## config.mk

```make
export PLATFORM = ihp-sg13g2
export DESIGN_NAME = find_one
export DESIGN_NICKNAME = d
export VERILOG_FILES = /design/src/rtl/find_one.sv
export SDC_FILE = /design/constraint.sdc
export NUM_CORES = 1
export LEC_CHECK = 0
export BUFFER_PORTS_ARGS = -buffer_cell sg13g2_buf_2
export CAP_MARGIN = 30
export CORE_AREA = 25 25 88 91
export DETAILED_ROUTE_END_ITERATION = 7
export DIE_AREA = 0 0 113 116
export HOLD_SLACK_MARGIN = 0.08
export PLACE_DENSITY_LB_ADDON = 0.1
export SLEW_MARGIN = 20
export SYNTH_ARGS = -nofsm -noshare
export SYNTH_HDL_FRONTEND = slang
export SYNTH_SLANG_ARGS = --single-unit
```

## constraint.sdc

```tcl
create_clock -name clk -period 0.8 [get_ports clk]
set_clock_uncertainty 0.15 [all_clocks]
set_input_delay 0.04 -clock clk [delete_from_list [all_inputs] [get_ports clk]]
set_output_delay 0.04 -clock clk [all_outputs]
set_load 0.03 [all_outputs]
```

## src/rtl/find_one.sv

```systemverilog
// Registered LSB-first priority encoder: index of the lowest set bit plus a found flag.
// Optional FIND_ONE_MULTI_FLAG_EN adds a registered "two or more bits set" flag.
module find_one #(
    parameter int IN_WIDTH  = 6,
    parameter int OUT_WIDTH = $clog2(IN_WIDTH)
) (
    input  logic                 clk,
    input  logic                 rst_n,
    input  logic                 in_valid,
    input  logic [IN_WIDTH-1:0]  in,
    output logic [OUT_WIDTH-1:0] out,
    output logic                 found,
    output logic                 out_valid
`ifdef FIND_ONE_MULTI_FLAG_EN
    ,
    output logic                 multi
`endif
);

    logic [OUT_WIDTH-1:0] idx_scan;
    logic [OUT_WIDTH-1:0] out_d, out_q;
    logic                 found_d, found_q;
    logic                 valid_q;

    // Scan from the top down so the lowest set index is the last assignment to win.
    always_comb begin
        idx_scan = '1;
        for (int i = IN_WIDTH - 1; i >= 0; i--) begin
            if (in[i]) begin
                idx_scan = OUT_WIDTH'(i);
            end
        end
    end

    // Outputs only load on an accepted vector, so X on in while idle never reaches them.
    always_comb begin
        out_d   = out_q;
        found_d = found_q;
        if (in_valid) begin
            out_d   = idx_scan;
            found_d = |in;
        end
    end

    always_ff @(posedge clk or negedge rst_n) begin
        if (!rst_n) begin
            out_q   <= '1;
            found_q <= 1'b0;
            valid_q <= 1'b0;
        end else begin
            out_q   <= out_d;
            found_q <= found_d;
            valid_q <= in_valid;
        end
    end

`ifdef FIND_ONE_MULTI_FLAG_EN
    logic multi_d, multi_q;

    // Clearing the lowest set bit leaves something only if a second bit was set.
    always_comb begin
        multi_d = multi_q;
        if (in_valid) begin
            multi_d = |(in & (in - IN_WIDTH'(1)));
        end
    end

    always_ff @(posedge clk or negedge rst_n) begin
        if (!rst_n) begin
            multi_q <= 1'b0;
        end else begin
            multi_q <= multi_d;
        end
    end

    assign multi = multi_q;
`endif

    assign out       = out_q;
    assign found     = found_q;
    assign out_valid = valid_q;

endmodule

```

After elaboration in Yosys (flattened, before gate mapping)

Index checks and enable logic that the tools add are counted.

Output and inout bits: 5
Register bits: 5
Logic and storage cells: 10
Input port bits: 9

Mux-type cells: 6
Reductions and logical operators: 1

Operators by type and width:

| kind               | count |
|---|---|
| two-way mux 3 bit  | 4 |
| OR reduction 6 bit | 1 |
| two-way mux 2 bit  | 2 |

Longest topological paths before layout

Gate-level depths: netlist of run 1.

Word-level depth: 6
Mapped depth: 3

Least setup slack after synthesis of run 1

OpenSTA, ideal clock, no wires.

Path kind: reg2reg
From: reg, netlist name found
To: reg found_q (netlist: found)
Path slack: 0.161 ns
Cell stages (with the launch flop): 2
Required time: 0.533 ns
Data arrival time: 0.372 ns
Buffers on the path: 0
Cell sequence: dfrbpq_1 a21o_1

RTL lines:

| item                 | line | source |
|---|---|---|
| to (signal assigned) | 52   | `found_q <= found_d;` |
| to (decl)            | 22   | `logic found_d, found_q;` |

Final worst setup path of run 1

From: in in[1]
To: reg out_q[0] (netlist: out[0])

Cells in the longest elaborated chain, start to end: 2

RTL lines:

| item                           | line | source |
|---|---|---|
| from (decl)                    | 10   | `input logic [IN_WIDTH-1:0] in,` |
| two-way mux 3 bit (2 in a row) | 29   | `if (in[i]) begin` |
| to (signal assigned)           | 51   | `out_q <= out_d;` |
| to (decl)                      | 21   | `logic [OUT_WIDTH-1:0] out_d, out_q;` |

No other way between the ends.
A chain may end at the register's enable or synchronous reset.

==> results of run 1 <==
-- registers in the layout (all words and copies together) (netlist names) --
register,count
out,3
found,1
out_valid,1
-- layer usage --
layer	vias up	share of wire
Metal1	121	-
Metal2	88	0.57
Metal3	0	0.43
Metal4	0	0
Metal5	-	0
-- worst max-delay path: stages --
cell and delay [ns]:
buf_2 0.07, inv_1 0.03, dlygate4sd3_1 0.36, o21ai_1 0.05, a22oi_1 0.08
-- path summary, 6_finish.rpt --
path,end,depth (start not counted),from,slack (ns)
max,out[0]$_DFFE_PN1P_,5,in[1],0.03
min,out_valid$_DFF_PN0_,1,in_valid,-0.14
max reg2reg,out[0]$_DFFE_PN1P_,2,out[0]$_DFFE_PN1P_,0.24
min reg2reg,out[1]$_DFFE_PN1P_,2,out[1]$_DFFE_PN1P_,0.16
max in group asynchronous,out_valid$_DFF_PN0_,2,rst_n,0.14
min in group asynchronous,found$_DFFE_PN0P_,2,rst_n,0.33
-- where the power goes --
part           total (W)  switching (W)  internal [W]
registers       0.000340     0.00000292      0.000337
clock network   0.000141      0.0000633     0.0000773
logic          0.0000743      0.0000416     0.0000327
-- cells in the mapped netlist --
library cell	n	share of area
dfrbpq_1	5	0.60
inv_1	5	0.067
nor2_1	3	0.053
a21oi_1	2	0.044
a22oi_1	2	0.053
a21o_1	1	0.031
nor2b_1	1	0.022
nor3_1	1	0.022
nor4_2	1	0.053
o21ai_1	1	0.022
or3_1	1	0.031
-- stage by stage --
stage	std cells	util	hold slack, ns	power, W
finish	43	0.149	-0.137	0.000555
global route	43	0.149	-0.146	0.000581
CTS	42	0.145	-0.140	0.000560
detailed placement	37	0.133	0.00460	0.000414
global placement	37	0.133	0.00179	0.000414
floorplan	23	-	-0.0778	0.000375
-- kinds of logic (layout without fill, tap and decap cells) --
logic type / after synthesis / in the layout
AOI/OAI and AO/OA: 6 / 6
buffers and inverters: 5 / 25
DFF: 5 / 5
and+or+nand+nor: 7 / 7
-- layout make-up --
cell class | count | area (um2)
fill | 308 | 3410
clock buffer | 3 | 27.2
inverter | 5 | 27.2
multi-input combinational | 13 | 136
clock inverter | 1 | 5.44
timing repair buffer | 16 | 158
sequential | 5 | 245
-- placed cells by master, fill, tap and decap left out --
cell type / instances
nor2b_1: 1
nor3_1: 1
buf_2: 16
inv_1: 6
a21oi_1: 2
dlygate4sd3_1: 2
a21o_1: 1
nor4_2: 1
buf_1: 1
or3_1: 1
nor2_1: 3
o21ai_1: 1
dfrbpq_1: 5
a22oi_1: 2
==> metrics, run 1 <==
post-layout minimum cycle time 0.767 ns; routed length on Metal3 490 um; post-route setup TNS 0 ns; first-pass GRT wire length 1.72 mm; post-synthesis xor/xnor area fraction 0; CTS tree built; pwr dens 928 nW/um2; Synthesis Warnings 1; Die Wd 113 um; I/O Buffers 13; post-CTS setup buffer count 0; Resized cells post-CTS 0; compound-gate portion of the synthesized area 0.151; Std-Cell Rows 17; largest family of logic cells by synthesized area simple AND/OR/NAND/NOR gates; pre-CTS WS 0.0544 ns; I/O pins 14; Global Route Metal3 Usage 0.0218; initial DRC count 1; via count 209; CORE AREA 4010 um2; per-cell routed wire length 26.2 um; Routed Metal2 length 638 um; violated checks hold timing; Tcrit/Tclk final 0.959; CTS clk-pin slew, worst paths 0.04 ns; crit path DAT 0.64 ns; clock buffer count from CTS 3; GPL Wtd Cong 0.510; drt first pass iters 2; Setup CP Type primary input to flip-flop; maximum clock insertion buffer count 2; antenna cells 0; die height 116 um; Seq/Total Area, Yosys 0.600; H-Tree Depth 1; RSZ-0062 raised after global routing false; Worst-Skew Late Latency 0.14 ns; Rel. slew slack 0.951; Die ar. 13100 um2; GRT Residual Overflow 0; crit start category primary input; Via density 4.86; Initial Util 0.102; Final Cell Area 599 um2; Worst-Margin Slew 0.123 ns; largest net degree at the start of global routing 7; CP endpoint kind flip-flop; Yosys cell types 11; Routed Antenna Nets 0; CP Max Fanout 3; maximum clock rate 1300 MHz; Final Hold Fails 4; max-fanout violation count 0; DR WL Metal4 0 um; FF+latch count, synth 5; hold_buf cts 1; clock sink total 5; worst vdd ir 0.00465 V; Root Buffer buf_2; area of the mapped netlist 408 um2; vias in the first global route 236; initial antenna violation count 0; Synth Net Count 32; Final Max Slew Viols 0; simple logic cell fraction of the synthesized area 0.182; Layout area overhead 46.7%; worst hold path type primary input to flip-flop; final setup vio count 0; Pleak 213 nW; DRC 0; GR Util Metal2 0.0320; max cap viols 0; Post-Syn Instances 23; Metal4 Usage GRT 0; mux contribution to synthesized area 0; tap cells 0; dpl cell area 533 um2; share of cells above drive strength 1 0.395; status finished, violations left; Top Usage Layer GRT Metal2; Final WS setup 0.0328 ns; global-route total usage across every layer 0.0132; # nets final 53; hold slack -0.137 ns; syn avg cell area 17.7 um2; CP required 0.67 ns; DRT Wirelength 1.13 mm
No activity file was read; power rests on OpenSTA's default activity.
==> run 2, diff against run 1 <==
--- a/config.mk
+++ b/config.mk
@@ -5,6 +5,7 @@
 export SDC_FILE = /design/constraint.sdc
 export NUM_CORES = 1
 export LEC_CHECK = 0
+export ABC_AREA = 1
 export BUFFER_PORTS_ARGS = -buffer_cell sg13g2_buf_2
 export CAP_MARGIN = 30
 export CORE_AREA = 25 25 88 91
==> run 2 against run 1 <==
The flow still finishes with violations (hold timing). Setup slack better by 0.092 ns. Global-route usage hardly changed. Sequential cell count stayed put. Total power is 2.2% higher. Highest routed layer unchanged. Core utilization is 0.14 points higher. Via count is 7.7% higher. Clock power is 9% higher. Largest cell class unchanged. Synthesized area is 7.1% higher.
==> metrics, run 2 <==
status finished, violations left; violated checks hold timing; Setup CP Type flip-flop to primary output; final setup vio count 0 (unchanged); commonest non-fill, non-tap cells in the layout buf_2, inv_1, nand2_1, nor2_1, dfrbpq_1; clock share of power 0.269 (+0.015); CP Cell Sequence inv_1 -> buf_2; per-cell routed wire length 25.1 um (-4.5%); CORE AREA 4010 um2 (unchanged); Die ar. 13100 um2 (unchanged); Synth Net Count 39 (+22%); die height 116 um (unchanged); DRC 0 (unchanged); Top delay family on crit path flip-flops; final core utilization 0.151 (+0.00136); syn avg cell area 14.6 um2 (-18%); Net Sw Power 0.000123 W (+14%); post-layout minimum cycle time 0.675 ns (-0.0918 ns); cell taking the most area after synthesis dfrbpq_1; CTS tree built; RSZ-0062 raised after global routing false; post-route setup TNS 0 ns (unchanged); largest net degree at the start of global routing 6 (-1); H-Tree Depth 1 (unchanged); Routed Metal2 length 518 um (-19%); routed length on Metal3 685 um (+40%); antenna cells 0 (unchanged); tap cells 0 (unchanged); Die Wd 113 um (unchanged); Critical path buffers and inverters 2 (-1); P_int 0.000445 W (-0.58%); crit start category flip-flop; pwr dens 940 nW/um2 (+1.3%); Largest register FFs 3 (unchanged); overall power 0.000568 W (+2.2%); initial antenna violation count 0 (unchanged); DR WL Metal4 0 um (unchanged); maximum clock insertion buffer count 2 (unchanged); via count 225 (+7.7%); Seq/Total Area, Yosys 0.560 (-0.0399); first-pass GRT wire length 1.73 mm (+0.47%); GPL Wtd Cong 0.501 (-1.8%); DRT Wirelength 1.20 mm (+6.6%); Top FF cell, synth dfrbpq_1; GRT Residual Overflow 0 (unchanged); Rel. slew slack 0.959 (+0.00865); drt first pass iters 2 (unchanged); CP max stage cell dfrbpq_1; CTS clk-pin slew, worst paths 0.04 ns (about the same); global-route total usage across every layer 0.0137 (+0.000470); pre-CTS WS 0.127 ns (+0.0727 ns); Layout area overhead 38.2%; CP endpoint kind primary output; crit path DAT 0.49 ns (-0.15 ns); max cap viols 0 (unchanged); Final Hold Fails 5 (+1); Final Max Slew Viols 0 (unchanged); clock buffer count from CTS 3 (unchanged); Worst-Margin Slew 0.102 ns (-0.0217 ns); top routing layer used Metal3; Post-Syn Instances 30 (+30%); Root Buffer buf_2; Worst path max stage delay 0.17 ns (-0.19 ns); most common cell after layout, fill and taps aside buf_2; vias in the first global route 261 (+11%); Reg power frac 0.601 (-0.012); Std-Cell Rows 17 (unchanged); Final WS setup 0.125 ns (+0.0918 ns); share of cells above drive strength 1 0.375 (-0.0203); area of the mapped netlist 437 um2 (+7.1%); Via density 4.69 (-3.6%); # nets final 58 (+9.4%); Tcrit/Tclk final 0.844 (-0.115); max-fanout violation count 0 (unchanged); synth cell count leaders inv_1, nand2_1, dfrbpq_1, nor2_1, a21oi_1; Routed Antenna Nets 0 (unchanged); CP required 0.61 ns (-0.06 ns); Pleak 211 nW (-1.2%); CP Max Fanout 2 (-1); Initial Util 0.109 (+0.00724); Comb power frac 0.129 (-0.005); Synthesis Warnings 1 (unchanged); top cell type's share of synthesized area 0.560 (-0.0399); Worst-Skew Late Latency 0.15 ns (about the same); I/O pins 14 (unchanged); maximum clock rate 1480 MHz (+14%); hold_buf cts 1 (unchanged); count leader, synth inv_1; worst vdd ir 0.00160 V (-66%); worst hold path type primary input to flip-flop; hold slack -0.139 ns (-0.00174 ns); Yosys cell types 10 (-1); I/O Buffers 13 (unchanged); clock sink total 5 (unchanged); synth top area cells dfrbpq_1, nand2_1, inv_1; initial DRC count 18 (+17); FF+latch count, synth 5 (unchanged); post-CTS setup buffer count 0 (unchanged); Net Sw Frac 0.216 (+0.0221)
==> run 2: cell types whose count changed after synthesis, sizes merged <==
cell and delta:
a22oi -1, nor4 -1, nor2b -1, a21o -1
nand2 +6, or3 -1, nand3 +1, nor2 +3
inv +2
==> run 2: logic make-up (layout without fill, tap and decap cells) <==
kind of cell / after synthesis / after routing / synth area share
buffers and inverters: 7 / 25 / 0.0871
AO/OA/AOI/OAI: 4 / 4 / 0.0871
flip-flops: 5 / 5 / 0.560
AND/OR/NAND/NOR: 14 / 14 / 0.266
==> run 2: what timing repair did <==
item / 4_1_cts / 5_1_grt
hold endpoints to repair: 10 / 5
setup endpoints to repair: 0 / 0
gates resized for setup: 0 / 0
==> run 2: worst paths after layout <==
check / endpoint / from / slack, ns / depth (start not counted)
setup / recovery: out[2] / out[2]$_DFFE_PN1P_ / 0.12 / 2
hold / removal: out_valid$_DFF_PN0_ / in_valid / -0.14 / 1
setup reg to reg: out[2]$_DFFE_PN1P_ / out[2]$_DFFE_PN1P_ / 0.24 / 2
hold reg to reg: found$_DFFE_PN0P_ / found$_DFFE_PN0P_ / 0.15 / 2
max in group asynchronous: out_valid$_DFF_PN0_ / rst_n / 0.14 / 2
min in group asynchronous: found$_DFFE_PN0P_ / rst_n / 0.33 / 2
==> run 2: cell type report <==
type	count	area, um2
flip-flops and latches	5	245
clock inverters	1	5.44
repair buffers	14	134
inverters	7	38.1
clock buffers	3	27.2
fillers	317	3410
multi-input cells	18	154
==> run 2: power by group through the flow <==
stage               Sequential (W)  Clock, W  Combinational, W
CTS                       0.000342  0.000155         0.0000765
global route              0.000343  0.000167         0.0000817
global placement          0.000345         0         0.0000741
detailed placement        0.000345         0         0.0000733
finish                    0.000341  0.000153         0.0000734
floorplan                 0.000350         0         0.0000279
==> run 2: through the flow <==
stage / instances / cell area [um2]
floorplan: 30 / 437
global placement: 43 / 555
detailed placement: 43 / 555
CTS: 48 / 604
global route: 48 / 604
finish: 48 / 604
==> run 2: routing by layer <==
layer   global-route usage  vias up
Metal3              0.0272        0
Metal5                   0        -
Metal4                   0        0
Metal1                   -      130
Metal2              0.0274       95
